===== config.mk =====
export PLATFORM = asap7
export DESIGN_NAME = hwag_wheel_gen_flat
export DESIGN_NICKNAME = d
export VERILOG_FILES = /design/src/rtl/hwag_pkg.sv /design/src/rtl/hwag_wheel_gen_if.sv /design/src/rtl/hwag_slot_timer.sv /design/src/rtl/hwag_wheel_gen.sv /design/src/flat_wrapper.sv
export SDC_FILE = /design/constraint.sdc
export NUM_CORES = 1
export LEC_CHECK = 0
export ABC_CLOCK_PERIOD_IN_PS = 860
export BUFFER_PORTS_ARGS = -buffer_cell BUFx2_ASAP7_75t_R
export CORE_AREA = 1 1 18.7 18.9
export CORNER = WC
export DETAILED_ROUTE_END_ITERATION = 8
export DIE_AREA = 0 0 19.7 19.9
export SLEW_MARGIN = 20
export SYNTH_ARGS = -nofsm -noshare
export SYNTH_HDL_FRONTEND = slang
export SYNTH_HIERARCHICAL = 1
export SYNTH_MINIMUM_KEEP_SIZE = 0
export SYNTH_SLANG_ARGS = --single-unit

===== constraint.sdc =====
# times in ps, capacitances in fF
create_clock -name clk -period 860 [get_ports clk]
set_input_delay 86 -clock clk [delete_from_list [all_inputs] [get_ports clk]]
set_output_delay 86 -clock clk [all_outputs]
set_load 2 [all_outputs]

===== src/rtl/hwag_pkg.sv =====
// rtl/hwag_pkg.sv - shared types and defaults for the crank/cam wheel blocks
package hwag_pkg;

  typedef enum logic [1:0] {
    IDLE     = 2'd0,
    RUN      = 2'd1,
    STOPPING = 2'd2
  } wheel_state_t;

  localparam int TOOTH_TOTAL_DEF   = 60;
  localparam int TOOTH_MISSING_DEF = 2;
  localparam int PERIOD_MIN_DEF    = 4;

endpackage


===== src/rtl/hwag_wheel_gen_if.sv =====
// rtl/hwag_wheel_gen_if.sv - control and wheel-output bundle of the trigger-wheel generator
interface hwag_wheel_gen_if #(
  parameter int PERIOD_W = 24
) ();

  logic                start;
  logic                stop;
  logic                period_wr;
  logic [PERIOD_W-1:0] period_d;
  logic                cap;
  logic                cam;
  logic [7:0]          tooth;
  logic                rev;
  logic                gap_slot;
  logic                slot_strobe;
  logic                busy;

  modport master (
    output start, stop, period_wr, period_d,
    input  cap, cam, tooth, rev, gap_slot, slot_strobe, busy
  );

  modport slave (
    input  start, stop, period_wr, period_d,
    output cap, cam, tooth, rev, gap_slot, slot_strobe, busy
  );

endinterface


===== src/rtl/hwag_slot_timer.sv =====
// rtl/hwag_slot_timer.sv - slot phase counter with double-buffered period
// Exposes next-cycle phase/period so the top can register its decoded outputs.
module hwag_slot_timer #(
  parameter int PERIOD_W   = 24,
  parameter int PERIOD_DEF = 1000,
  parameter int PERIOD_MIN = 4
) (
  input  logic                clk,
  input  logic                rst,
  input  logic                en_i,
  input  logic                load_i,
  input  logic                wr_i,
  input  logic [PERIOD_W-1:0] wr_per_i,
  output logic                tc_o,
  output logic [PERIOD_W-1:0] phase_nxt_o,
  output logic [PERIOD_W-1:0] per_nxt_o
);

  localparam logic [PERIOD_W-1:0] PER_DEF = PERIOD_W'(PERIOD_DEF);
  localparam logic [PERIOD_W-1:0] PER_MIN = PERIOD_W'(PERIOD_MIN);
  localparam logic [PERIOD_W-1:0] ONE     = PERIOD_W'(1);

  logic [PERIOD_W-1:0] phase_q, phase_d;
  logic [PERIOD_W-1:0] per_q, per_d;
  logic [PERIOD_W-1:0] pend_q, pend_d;
  logic                pend_v_q, pend_v_d;

  assign tc_o = en_i && (phase_q == per_q - ONE);

  always_comb begin
    phase_d  = phase_q + ONE;
    per_d    = per_q;
    pend_d   = pend_q;
    pend_v_d = pend_v_q;
    if (!en_i || tc_o) begin
      phase_d = '0;
    end
    // The boundary consumes the old pending value, so a write on the same edge waits a slot.
    if ((tc_o || load_i) && pend_v_q) begin
      per_d    = pend_q;
      pend_v_d = 1'b0;
    end
    if (wr_i) begin
      pend_d   = (wr_per_i < PER_MIN) ? PER_MIN : wr_per_i;
      pend_v_d = 1'b1;
    end
  end

  always_ff @(posedge clk) begin
    if (rst) begin
      phase_q  <= '0;
      per_q    <= PER_DEF;
      pend_q   <= PER_DEF;
      pend_v_q <= 1'b0;
    end else begin
      phase_q  <= phase_d;
      per_q    <= per_d;
      pend_q   <= pend_d;
      pend_v_q <= pend_v_d;
    end
  end

  assign phase_nxt_o = phase_d;
  assign per_nxt_o   = per_d;

endmodule


===== src/rtl/hwag_wheel_gen.sv =====
// rtl/hwag_wheel_gen.sv - 60-2 crank / once-per-720 cam trigger-wheel generator
// Holds the run FSM, tooth/rev counters and the registered waveform decode.
module hwag_wheel_gen
  import hwag_pkg::*;
#(
  parameter int TOOTH_TOTAL   = TOOTH_TOTAL_DEF,
  parameter int TOOTH_MISSING = TOOTH_MISSING_DEF,
  parameter int PERIOD_W      = 24,
  parameter int PERIOD_DEF    = 1000,
  parameter int PERIOD_MIN    = PERIOD_MIN_DEF,
  parameter int CAM_START     = 10,
  parameter int CAM_LEN       = 5
) (
  input logic             clk,
  input logic             rst,
  hwag_wheel_gen_if.slave bus
);

  localparam logic [7:0] LAST_SLOT = 8'(TOOTH_TOTAL - 1);
  localparam logic [7:0] FIRST_GAP = 8'(TOOTH_TOTAL - TOOTH_MISSING);
  localparam logic [7:0] CAM_LO    = 8'(CAM_START);
  localparam logic [7:0] CAM_HI    = 8'(CAM_START + CAM_LEN);

  wheel_state_t        state_q, state_d;
  logic                load;
  logic                tc;
  logic [PERIOD_W-1:0] phase_nxt, per_nxt;
  logic [7:0]          tooth_q, tooth_d;
  logic                rev_q, rev_d;
  logic                active_d;
  logic                cap_q, cap_d;
  logic                cam_q, cam_d;
  logic                gap_q, gap_d;
  logic                strobe_q, strobe_d;
  logic                busy_q;

  hwag_slot_timer #(
    .PERIOD_W   (PERIOD_W),
    .PERIOD_DEF (PERIOD_DEF),
    .PERIOD_MIN (PERIOD_MIN)
  ) u_timer (
    .clk         (clk),
    .rst         (rst),
    .en_i        (state_q != IDLE),
    .load_i      (load),
    .wr_i        (bus.period_wr),
    .wr_per_i    (bus.period_d),
    .tc_o        (tc),
    .phase_nxt_o (phase_nxt),
    .per_nxt_o   (per_nxt)
  );

  always_comb begin
    state_d = state_q;
    load    = 1'b0;
    case (state_q)
      IDLE: begin
        if (bus.start && !bus.stop) begin
          state_d = RUN;
          load    = 1'b1;
        end
      end
      RUN: begin
        if (bus.stop) state_d = STOPPING;
      end
      STOPPING: begin
        if (bus.start && !bus.stop) begin
          state_d = RUN;
        end else if (tc && (tooth_q == LAST_SLOT) && rev_q) begin
          state_d = IDLE;
        end
      end
      default: state_d = IDLE;
    endcase
  end

  always_comb begin
    tooth_d = tooth_q;
    rev_d   = rev_q;
    if (state_d == IDLE) begin
      tooth_d = '0;
      rev_d   = 1'b0;
    end else if (tc) begin
      if (tooth_q == LAST_SLOT) begin
        tooth_d = '0;
        rev_d   = ~rev_q;
      end else begin
        tooth_d = tooth_q + 8'd1;
      end
    end
  end

  // Decode from next-cycle values so every output lines up with the tooth/phase it shows.
  always_comb begin
    active_d = (state_d != IDLE);
    cap_d    = active_d && (tooth_d < FIRST_GAP) && (phase_nxt < (per_nxt >> 1));
    gap_d    = active_d && (tooth_d >= FIRST_GAP);
    cam_d    = active_d && rev_d && (tooth_d >= CAM_LO) && (tooth_d < CAM_HI);
    strobe_d = active_d && (phase_nxt == '0);
  end

  always_ff @(posedge clk) begin
    if (rst) begin
      state_q  <= IDLE;
      tooth_q  <= '0;
      rev_q    <= 1'b0;
      cap_q    <= 1'b0;
      cam_q    <= 1'b0;
      gap_q    <= 1'b0;
      strobe_q <= 1'b0;
      busy_q   <= 1'b0;
    end else begin
      state_q  <= state_d;
      tooth_q  <= tooth_d;
      rev_q    <= rev_d;
      cap_q    <= cap_d;
      cam_q    <= cam_d;
      gap_q    <= gap_d;
      strobe_q <= strobe_d;
      busy_q   <= active_d;
    end
  end

  assign bus.cap         = cap_q;
  assign bus.cam         = cam_q;
  assign bus.tooth       = tooth_q;
  assign bus.rev         = rev_q;
  assign bus.gap_slot    = gap_q;
  assign bus.slot_strobe = strobe_q;
  assign bus.busy        = busy_q;

endmodule

===== src/flat_wrapper.sv =====
// flat-port wrapper written by rule: the top's interface ports become plain ports
module hwag_wheel_gen_flat import hwag_pkg::*;
#(
  parameter int TOOTH_TOTAL   = TOOTH_TOTAL_DEF,
  parameter int TOOTH_MISSING = TOOTH_MISSING_DEF,
  parameter int PERIOD_W      = 24,
  parameter int PERIOD_DEF    = 1000,
  parameter int PERIOD_MIN    = PERIOD_MIN_DEF,
  parameter int CAM_START     = 10,
  parameter int CAM_LEN       = 5
)
  (clk, rst, bus_start, bus_stop, bus_period_wr, bus_period_d, bus_cap, bus_cam, bus_tooth, bus_rev, bus_gap_slot, bus_slot_strobe, bus_busy);
  hwag_wheel_gen_if #(.PERIOD_W(PERIOD_W)) bus_i ();
  input logic clk;
  input logic rst;
  input wire logic [$bits(bus_i.start)-1:0] bus_start;
  input wire logic [$bits(bus_i.stop)-1:0] bus_stop;
  input wire logic [$bits(bus_i.period_wr)-1:0] bus_period_wr;
  input wire logic [$bits(bus_i.period_d)-1:0] bus_period_d;
  output wire logic [$bits(bus_i.cap)-1:0] bus_cap;
  output wire logic [$bits(bus_i.cam)-1:0] bus_cam;
  output wire logic [$bits(bus_i.tooth)-1:0] bus_tooth;
  output wire logic [$bits(bus_i.rev)-1:0] bus_rev;
  output wire logic [$bits(bus_i.gap_slot)-1:0] bus_gap_slot;
  output wire logic [$bits(bus_i.slot_strobe)-1:0] bus_slot_strobe;
  output wire logic [$bits(bus_i.busy)-1:0] bus_busy;
  assign bus_i.start = bus_start;
  assign bus_i.stop = bus_stop;
  assign bus_i.period_wr = bus_period_wr;
  assign bus_i.period_d = bus_period_d;
  assign bus_cap = bus_i.cap;
  assign bus_cam = bus_i.cam;
  assign bus_tooth = bus_i.tooth;
  assign bus_rev = bus_i.rev;
  assign bus_gap_slot = bus_i.gap_slot;
  assign bus_slot_strobe = bus_i.slot_strobe;
  assign bus_busy = bus_i.busy;
  hwag_wheel_gen #(.TOOTH_TOTAL(TOOTH_TOTAL), .TOOTH_MISSING(TOOTH_MISSING), .PERIOD_W(PERIOD_W), .PERIOD_DEF(PERIOD_DEF), .PERIOD_MIN(PERIOD_MIN), .CAM_START(CAM_START), .CAM_LEN(CAM_LEN)) u_core (.clk(clk), .rst(rst), .bus(bus_i));
endmodule

==> flow_metrics.tcl, run 1 <==
set metrics [dict create \
    status "completed" \
    cts_max_path_buffers 2 \
    min_period_over_period_pct 98.8 \
    syn_inst 758 \
    port_buffers 42 \
    dieArea_um2 392 \
    drtPass1Iterations 4 \
    routed_wl_mm 1.84 \
    p_leak_nw 1290 \
    drive_gt1_share_pct 38.0 \
    crit_path_max_incr_delay_ps 107 \
    dieHeight_um 19.9 \
    fillers 1472 \
    yosys_warnings 34 \
    drc 0 \
    crit_chain "OR5x2 -> OR4x2 -> OR4x2 -> OR5x2 -> OR4x1 -> XNOR2x1 -> NOR2x2 -> XOR2x2 -> OR4x1 -> OR4x1 -> OA211x2 -> OA211x2" \
    dp_slack_ps 10.6 \
    cp-end-kind "flip-flop" \
    cts_tree "built" \
    rsz0062_at_grt "true" \
    reg2reg_depth 12 \
    start_util_pct 29.4 \
    critical_path_peak_fanout 7 \
    diodes 0 \
    ff2ff_setup_slack_ps 10 \
    drt_iter0_markers 151 \
    worst_pin_slew_ps 231 \
    fp-row-count 66 \
    setup_violations 0 \
    arrival_ps 946 \
    drt-m2-wl_um 850 \
    wl_m3_um 834 \
    final_nets 818 \
    ios 43 \
    dr.max_layer_used "M5" \
    placed_cell_area_um2 97.3 \
    grt_max_degree 46 \
    hold_viol 0 \
    report.final.slew_viol_count 0 \
    core-area_um2 315 \
    hp-class "in2reg" \
    maxCapViolations 0 \
    vias 6481 \
    routabilityCongestion 0.555 \
    setup_ws_ps 10.1 \
    synth_nets 787 \
    worstSkewPairLatency_ps 101 \
    path_clk_slew_ps 49 \
    syn_area_per_cell_um2 0.122 \
    power.total_mw 0.226 \
    grt-ovfl-total 0 \
    route.m4.wl_um 128 \
    track_usage_pct 5.66 \
    hp-start "bus_period_d[1]" \
    ctsRootBufferMaster "BUFx4" \
    ant_nets 0 \
    startpoint_type "flip-flop" \
    hpwl_mm 1.41 \
    vdd_drop_max_v 0.000996 \
    syn_area_um2 92.5 \
    finalCriticalPeriod_ps 850 \
    htreeDepth 3 \
    worst_r2r_endpoint "u_core/bus.cap" \
    worstSetupPathType "reg2reg" \
    grt_pass1_wl_mm 2.84 \
    via_per_inst 7.00 \
    cp.required_ps 956 \
    fmaxAchievable_mhz 1180 \
    ff_latch_area_um2 26.0 \
    multiInputGateArea_um2 56.3 \
    wl_per_cell_um 1.98 \
    worstHoldEndpoint "u_core/u_timer/pend_q[1]" \
    cts.sink_count 89 \
    fin_skew_ps 9.57 \
    cp_slowest_cell "OR5x2" \
    pwr_density_cell_mw_per_mm2 2230 \
    area_growth_pct 9.47 \
    critPathMostFrequentCell "OR4x1" \
    hold_depth 3 \
    timing.hold.ws_ps 10.6 \
    slew_headroom_pct 27.9 \
    finalInstanceArea_um2 101 \
    grt_pass1_vias 5848 \
    cts_buffers 9 \
    r2r-start "u_core/u_timer/phase_q[3]" \
    die_x_um 19.7 \
]
==> cell type report <==
| type | instances | area share, % |
|---|---|---|
| multi-input cells | 491 | 55.6 |
| flip-flops and latches | 89 | 25.6 |
| repair buffers | 93 | 7.59 |
| inverters | 105 | 4.58 |
| well taps | 132 | 3.80 |
| clock buffers | 13 | 2.27 |
| clock inverters | 3 | 0.576 |
==> what timing repair did <==
action / in CTS / in global routing
endpoints found under the setup margin: 0 / 2
hold buffers: 0 / 0
gates resized for setup: 0 / 6
setup buffers: 0 / 6
==> power breakdown <==
part / internal [mW] / switching (mW)
logic: 0.0198 / 0.0197
clock network: 0.0453 / 0.0376
registers: 0.0995 / 0.00237
total: 0.165 / 0.0596
==> through the flow <==
| step | utilization [%] | TNS [ps] | std cells |
|---|---|---|---|
| global route | 32.2 | -8.83 | 926 |
| finish | 32.2 | 0 | 926 |
| detailed placement | 30.9 | 0 | 901 |
| floorplan | - | -52.0 | 758 |
| global placement | 30.9 | 0 | 901 |
| CTS | 31.9 | 0 | 917 |
==> flip-flops by register name, summed over array words and instances, names as in the netlist <==
signal / flops
u_core/state_q: 2
u_core/bus.rev: 1
u_core/u_timer/per_q: 24
u_core/bus.slot_strobe: 1
u_core/u_timer/pend_q: 24
u_core/bus.tooth: 8
u_core/bus.cap: 1
u_core/u_timer/phase_q: 24
u_core/bus.busy: 1
u_core/bus.gap_slot: 1
u_core/u_timer/pend_v_q: 1
u_core/bus.cam: 1
==> how the worst max path moves through the flow <==
stage	start	endpoint	slack [ps]	cells past startpoint
floorplan	u_core/u_timer/phase_q[3]	u_core/bus.cap	-52	14
global placement	u_core/u_timer/phase_q[3]	u_core/bus.cap	16	12
detailed placement	u_core/u_timer/phase_q[3]	u_core/bus.cap	11	12
CTS	u_core/u_timer/per_q[0]	u_core/bus.cap	3	15
global route	u_core/u_timer/phase_q[3]	u_core/bus.cap	-9	12
finish	u_core/u_timer/phase_q[3]	u_core/bus.cap	10	12
==> placed cells by master, fill, tap and decap left out, types with 8 or more instances in the layout <==
cell type  count
INVx1        102
DFFHQNx1      89
BUFx2         80
NAND2x1       62
NOR2x1        50
OA211x2       43
XNOR2x2       38
OA21x2        37
AO221x1       34
AND3x1        24
AND4x1        20
AO21x1        20
OR3x1         19
XOR2x2        19
OR2x2         15
OR4x1         14
OAI21x1       10
BUFx4          9
AND2x2         9
OR5x1          8
==> layer usage <==
metal / GRT usage, % / vias up
M4: 1.63 / 19
M1: - / 2673
M7: 0 / -
M5: 1.16 / 0
M3: 10.4 / 296
M6: 0 / 0
M2: 14.3 / 3493
==> critical path: cells and delay by family, from the launching register on <==
family | cells | cell delay [ps]
flip-flops | 1 | 86
AND/OR/NAND/NOR | 8 | 563
AO/OA/AOI/OAI | 2 | 104
XOR/XNOR | 2 | 92
Note: power is estimated with default switching activity, not from simulation.
==> inputs of run 2 (changes only) <==
--- a/config.mk
+++ b/config.mk
@@ -5,12 +5,12 @@
 export SDC_FILE = /design/constraint.sdc
 export NUM_CORES = 1
 export LEC_CHECK = 0
-export ABC_CLOCK_PERIOD_IN_PS = 860
-export BUFFER_PORTS_ARGS = -buffer_cell BUFx2_ASAP7_75t_R
-export CORE_AREA = 1 1 18.7 18.9
+export ABC_CLOCK_PERIOD_IN_PS = 770
+export BUFFER_PORTS_ARGS = -buffer_cell BUFx3_ASAP7_75t_R
+export CORE_AREA = 2 2 19.7 19.9
 export CORNER = WC
 export DETAILED_ROUTE_END_ITERATION = 8
-export DIE_AREA = 0 0 19.7 19.9
+export DIE_AREA = 0 0 21.7 21.9
 export SLEW_MARGIN = 20
 export SYNTH_ARGS = -nofsm -noshare
 export SYNTH_HDL_FRONTEND = slang
==> constraint.sdc (replaced) <==
# times in ps, capacitances in fF
create_clock -name clk -period 770 [get_ports clk]
set_input_delay 77 -clock clk [delete_from_list [all_inputs] [get_ports clk]]
set_output_delay 77 -clock clk [all_outputs]
set_load 2 [all_outputs]
==> flow_metrics.tcl, run 2 (synthesis gave the netlist of run 1 again) <==
set metrics [dict create \
    fin_cells 1035 \
    start_util_pct 29.9 \
    ios 43 \
    power.total_mw 0.247 \
    cp.depth 12 \
    slew_headroom_pct 26.6 \
    dieArea_um2 475 \
    drtPass1Iterations 5 \
    grt-ovfl-total 0 \
    cp-end-kind "flip-flop" \
    cts.sink_count 89 \
    utilization_pct 35.9 \
    setup_ws_ps -55.2 \
    fin_skew_ps 11.1 \
    hold_viol 0 \
    reg.largest.list "u_core/u_timer/pend_q (24), u_core/u_timer/per_q (24), u_core/u_timer/phase_q (24)" \
    port_buffers 42 \
    worstSetupPathType "reg2reg" \
    reg2reg_depth 12 \
    worst_pin_slew_ps 235 \
    ant_nets 0 \
    cp_top_family "simple AND/OR/NAND/NOR gates" \
    track_usage_pct 4.98 \
    dieHeight_um 21.9 \
    fp-row-count 65 \
    rsz0062_at_grt "true" \
    path_clk_slew_ps 53 \
    worst_r2r_endpoint "u_core/bus.cap" \
    maxCapViolations 0 \
    final_nets 929 \
    core-area_um2 309 \
    die_x_um 21.7 \
    finalCriticalPeriod_ps 825 \
    area_growth_pct 19.7 \
    ff2ff_setup_slack_ps -55 \
    grt_max_degree 46 \
    crit_chain "OR5x2 -> OR4x2 -> OR4x2 -> OR5x2 -> OR4x1 -> XNOR2x1 -> NOR2x2 -> XOR2x2 -> OR4x1 -> OR4x1 -> OA211x2 -> OA211x2" \
    via_per_inst 6.78 \
    htreeDepth 3 \
    critPathMostFrequentCell "OR4x1" \
    cp_slowest_cell "OR5x2" \
    crit_path_max_incr_delay_ps 96 \
    r2r-start "u_core/u_timer/phase_q[4]" \
    vdd_drop_max_v 0.00126 \
    cp.required_ps 868 \
    wl_per_cell_um 1.91 \
    vias 7016 \
    critical_path_peak_fanout 6 \
    min_period_over_period_pct 107 \
    place_inst 1006 \
    routabilityCongestion 0.541 \
    startpoint_type "flip-flop" \
    setup_violations 5 \
    worst-path-buf-inv 0 \
    final_common_cell "BUFx2" \
    cts_tree "built" \
    p_leak_nw 1530 \
    arrival_ps 923 \
    violations "negative setup slack" \
    cts_buffers 9 \
    cts_max_path_buffers 2 \
    worstSkewPairLatency_ps 101 \
    report.final.slew_viol_count 0 \
    drive_gt1_share_pct 46.3 \
    grt_pass1_vias 6344 \
    cp-endpoint "u_core/bus.cap" \
    drc 0 \
    crit_start "u_core/u_timer/phase_q[4]" \
    drt_iter0_markers 210 \
    status "finished, violations left" \
    grt_pass1_wl_mm 3.13 \
    diodes 0 \
    final_cell_mix "BUFx2 (125), INVx1 (100), DFFHQNx1 (89)" \
    hpwl_mm 1.54 \
    hp-class "in2reg" \
    ctsRootBufferMaster "BUFx4" \
    routed_wl_mm 1.98 \
    finalSetupTns_ps -163 \
    fmaxAchievable_mhz 1210 \
    pwr_density_cell_mw_per_mm2 2230 \
]
==> run 2: area by class of cell <==
cell class                      instances  area, um^2
Clock buffer                           11        1.56
Clock inverter                          5        1.52
Fill cell                            1505         198
Inverter                              105        4.67
Multi-Input combinational cell        492        56.6
Sequential cell                        89        26.0
Tap cell                              130        3.79
Timing Repair Buffer                  203        16.7
==> run 2: through the flow <==
stage / setup slack, ps / instance area, um^2 / hold slack [ps]
3_3_place_gp: -58.5 / 106 / 96.4
4_1_cts: -56.4 / 110 / 9.06
5_1_grt: -75.0 / 111 / 5.01
3_5_place_dp: -58.2 / 106 / 99.2
6_report: -55.2 / 111 / 13.6
2_1_floorplan: -142 / 92.6 / 72.3
==> run 2: worst min path at each step <==
stage	from	endpoint	slack [ps]	depth (start not counted)
3_3_place_gp	u_core/u_timer/pend_v_q	u_core/u_timer/pend_v_q	96	2
5_1_grt	bus_period_d[19]	u_core/u_timer/pend_q[19]	5	2
4_1_cts	rst	u_core/u_timer/pend_v_q	9	2
2_1_floorplan	rst	u_core/bus.gap_slot	72	1
6_report	bus_period_d[13]	u_core/u_timer/pend_q[13]	14	2
3_5_place_dp	u_core/u_timer/pend_v_q	u_core/u_timer/pend_v_q	99	2
==> run 2: repair_timing <==
item,4_1_cts,5_1_grt
pin swaps,8,6
resized for setup,11,9
gates cloned,1,0
endpoints found under the setup margin,6,13
hold buffers,2,0
endpoints found under the hold margin,2,0
setup buffers,8,2
==> run 2: power by group <==
part | leakage (nW) | internal [mW] | switching [mW]
sequential | 242 | 0.111 | 0.00266
combinational | 1240 | 0.0267 | 0.0233
clock | 41.5 | 0.0361 | 0.0451
==> run 2: per-layer routing <==
metal / track usage [%] / routed length, um
M4: 1.68 / 160
M3: 9.15 / 889
M7: 0 / 0
M2: 12.4 / 898
M5: 0.972 / 29
M6: 0 / 0
==> inputs of run 3 (changes only) <==
--- a/config.mk
+++ b/config.mk
@@ -7,10 +7,12 @@
 export LEC_CHECK = 0
 export ABC_CLOCK_PERIOD_IN_PS = 770
 export BUFFER_PORTS_ARGS = -buffer_cell BUFx3_ASAP7_75t_R
-export CORE_AREA = 2 2 19.7 19.9
+export CORE_AREA = 1.5 1.5 19.2 19.4
 export CORNER = WC
+export CTS_CLUSTER_DIAMETER = 15
 export DETAILED_ROUTE_END_ITERATION = 8
-export DIE_AREA = 0 0 21.7 21.9
+export DIE_AREA = 0 0 20.7 20.9
+export REMOVE_ABC_BUFFERS = 1
 export SLEW_MARGIN = 20
 export SYNTH_ARGS = -nofsm -noshare
 export SYNTH_HDL_FRONTEND = slang
==> flow_metrics.tcl, run 3 (synthesis gave the netlist of run 1 again) <==
set metrics [dict create \
    status "finished, violations left" \
    violations "negative setup slack" \
    r2r-start "u_core/u_timer/phase_q[1]" \
    path_clk_slew_ps 53 \
    grt_pass1_vias 6199 \
    final_nets 939 \
    worst_pin_slew_ps 238 \
    critical_path_peak_fanout 6 \
    cts_tree "built" \
    cp.required_ps 870 \
    track_usage_pct 5.34 \
    min_period_over_period_pct 108 \
    area_growth_pct 20.4 \
    drt-m2-wl_um 903 \
    ff_latch_area_um2 26.0 \
    port_buffers 42 \
    wl_per_cell_um 1.90 \
    final_common_cell "BUFx2" \
    cts_max_path_buffers 2 \
    ant_nets 0 \
    drtPass1Iterations 4 \
    cp-end-kind "flip-flop" \
    routed_wl_mm 1.99 \
    vdd_drop_max_v 0.000945 \
    wl_m3_um 921 \
    slew_headroom_pct 25.6 \
    fillers 1516 \
    ios 43 \
    cp-endpoint "u_core/bus.cap" \
    ff2ff_setup_slack_ps -60 \
    grt_max_degree 46 \
    final_cell_mix "BUFx2 (136), INVx1 (101), DFFHQNx1 (89)" \
    p_leak_nw 1540 \
    crit_start "u_core/u_timer/phase_q[1]" \
    hp-class "in2reg" \
    fp-row-count 65 \
    placed_cell_area_um2 106 \
    drt_iter0_markers 196 \
    worstSetupPathType "reg2reg" \
    fin_skew_ps 10.9 \
    drive_gt1_share_pct 46.8 \
    grt_pass1_wl_mm 3.04 \
    pwr_density_cell_mw_per_mm2 2140 \
    finalSetupTns_ps -316 \
    multiInputGateArea_um2 56.9 \
    start_util_pct 29.9 \
    maxCapViolations 0 \
    routabilityCongestion 0.547 \
    rsz0062_at_grt "true" \
    grt-ovfl-total 0 \
    cts_buffers 9 \
    drc 0 \
    worst_r2r_endpoint "u_core/bus.cap" \
    die_x_um 20.7 \
    startpoint_type "flip-flop" \
    power.total_mw 0.239 \
    via_per_inst 6.74 \
    htreeDepth 3 \
    hold_viol 0 \
    dp_slack_ps -76.2 \
    diodes 0 \
    hpwl_mm 1.49 \
    reg2reg_depth 13 \
    arrival_ps 929 \
    setup_violations 13 \
    vias 7045 \
    ctsRootBufferMaster "BUFx4" \
    dieHeight_um 20.9 \
    report.final.slew_viol_count 0 \
    reg.largest.list "u_core/u_timer/pend_q (24), u_core/u_timer/per_q (24), u_core/u_timer/phase_q (24)" \
    setup_ws_ps -59.9 \
    finalInstanceArea_um2 111 \
    finalCriticalPeriod_ps 830 \
    cts.sink_count 89 \
    dieArea_um2 433 \
    core-area_um2 310 \
    fmaxAchievable_mhz 1200 \
    route.m4.wl_um 140 \
    worstSkewPairLatency_ps 103 \
]
==> run 3: cell count changes in the layout (fill, tap and decap cells not counted), sizes merged <==
| cell | before | now |
|---|---|---|
| BUF | 214 | 222 |
| INV | 106 | 108 |
==> run 3: metal layers <==
metal	vias to the layer above	GRT usage (%)
M3	301	9.89
M4	25	1.59
M2	3799	13.6
M1	2918	-
M5	2	0.888
M6	0	0
M7	-	0
==> run 3: worst min-delay path by stage <==
stage	cells past startpoint	from	endpoint
final	2	rst	u_core/u_timer/pend_v_q
after global routing	2	bus_period_d[19]	u_core/u_timer/pend_q[19]
after floorplan	1	rst	u_core/u_timer/pend_v_q
after detailed placement	3	u_core/u_timer/pend_q[0]	u_core/u_timer/pend_q[0]
after global placement	3	u_core/u_timer/pend_q[0]	u_core/u_timer/pend_q[0]
after CTS	2	rst	u_core/u_timer/pend_v_q
==> run 3: worst max-delay path, cell delays in order, from the launching register on <==
cell and delay, ps:
DFFHQNx1 88, OR5x2 92, OR4x2 75, OR4x2 74
OR5x2 100, BUFx3 39, OR2x2 35, XNOR2x2 49
NOR2x2 20, OR2x2 36, AO221x1 51, OR4x1 67
OA211x2 50, OA211x2 54
==> run 3: where the power goes <==
part / internal [mW] / switching, mW / leakage [nW]
logic: 0.0270 / 0.0238 / 1270
clock network: 0.0239 / 0.0486 / 32.6
registers: 0.111 / 0.00261 / 242
total: 0.162 / 0.0749 / 1540
==> run 3: timing repair <==
action,in CTS,in global routing
endpoints found under the setup margin,13,13
cloned,0,6
hold buffers,2,0
setup buffers,2,17
pin swaps,6,23
hold endpoints to repair,2,0
resized for setup,6,23
==> run 3: stage by stage <==
| step | hold WS, ps | std cells | util (%) |
|---|---|---|---|
| 3_5_place_dp | 95.1 | 1002 | 34.1 |
| 2_1_floorplan | 68.9 | 685 | - |
| 6_report | 13.1 | 1045 | 35.9 |
| 4_1_cts | 6.22 | 1022 | 35.1 |
| 3_3_place_gp | 95.1 | 1002 | 34.1 |
| 5_1_grt | 2.49 | 1045 | 35.9 |
==> run 3: cell type report <==
| type | count | area share [%] |
|---|---|---|
| well taps | 130 | 3.40 |
| inverters | 105 | 4.18 |
| clock inverters | 7 | 1.57 |
| multi-input cells | 492 | 51.1 |
| flip-flops and latches | 89 | 23.3 |
| repair buffers | 213 | 15.7 |
| clock buffers | 9 | 0.825 |
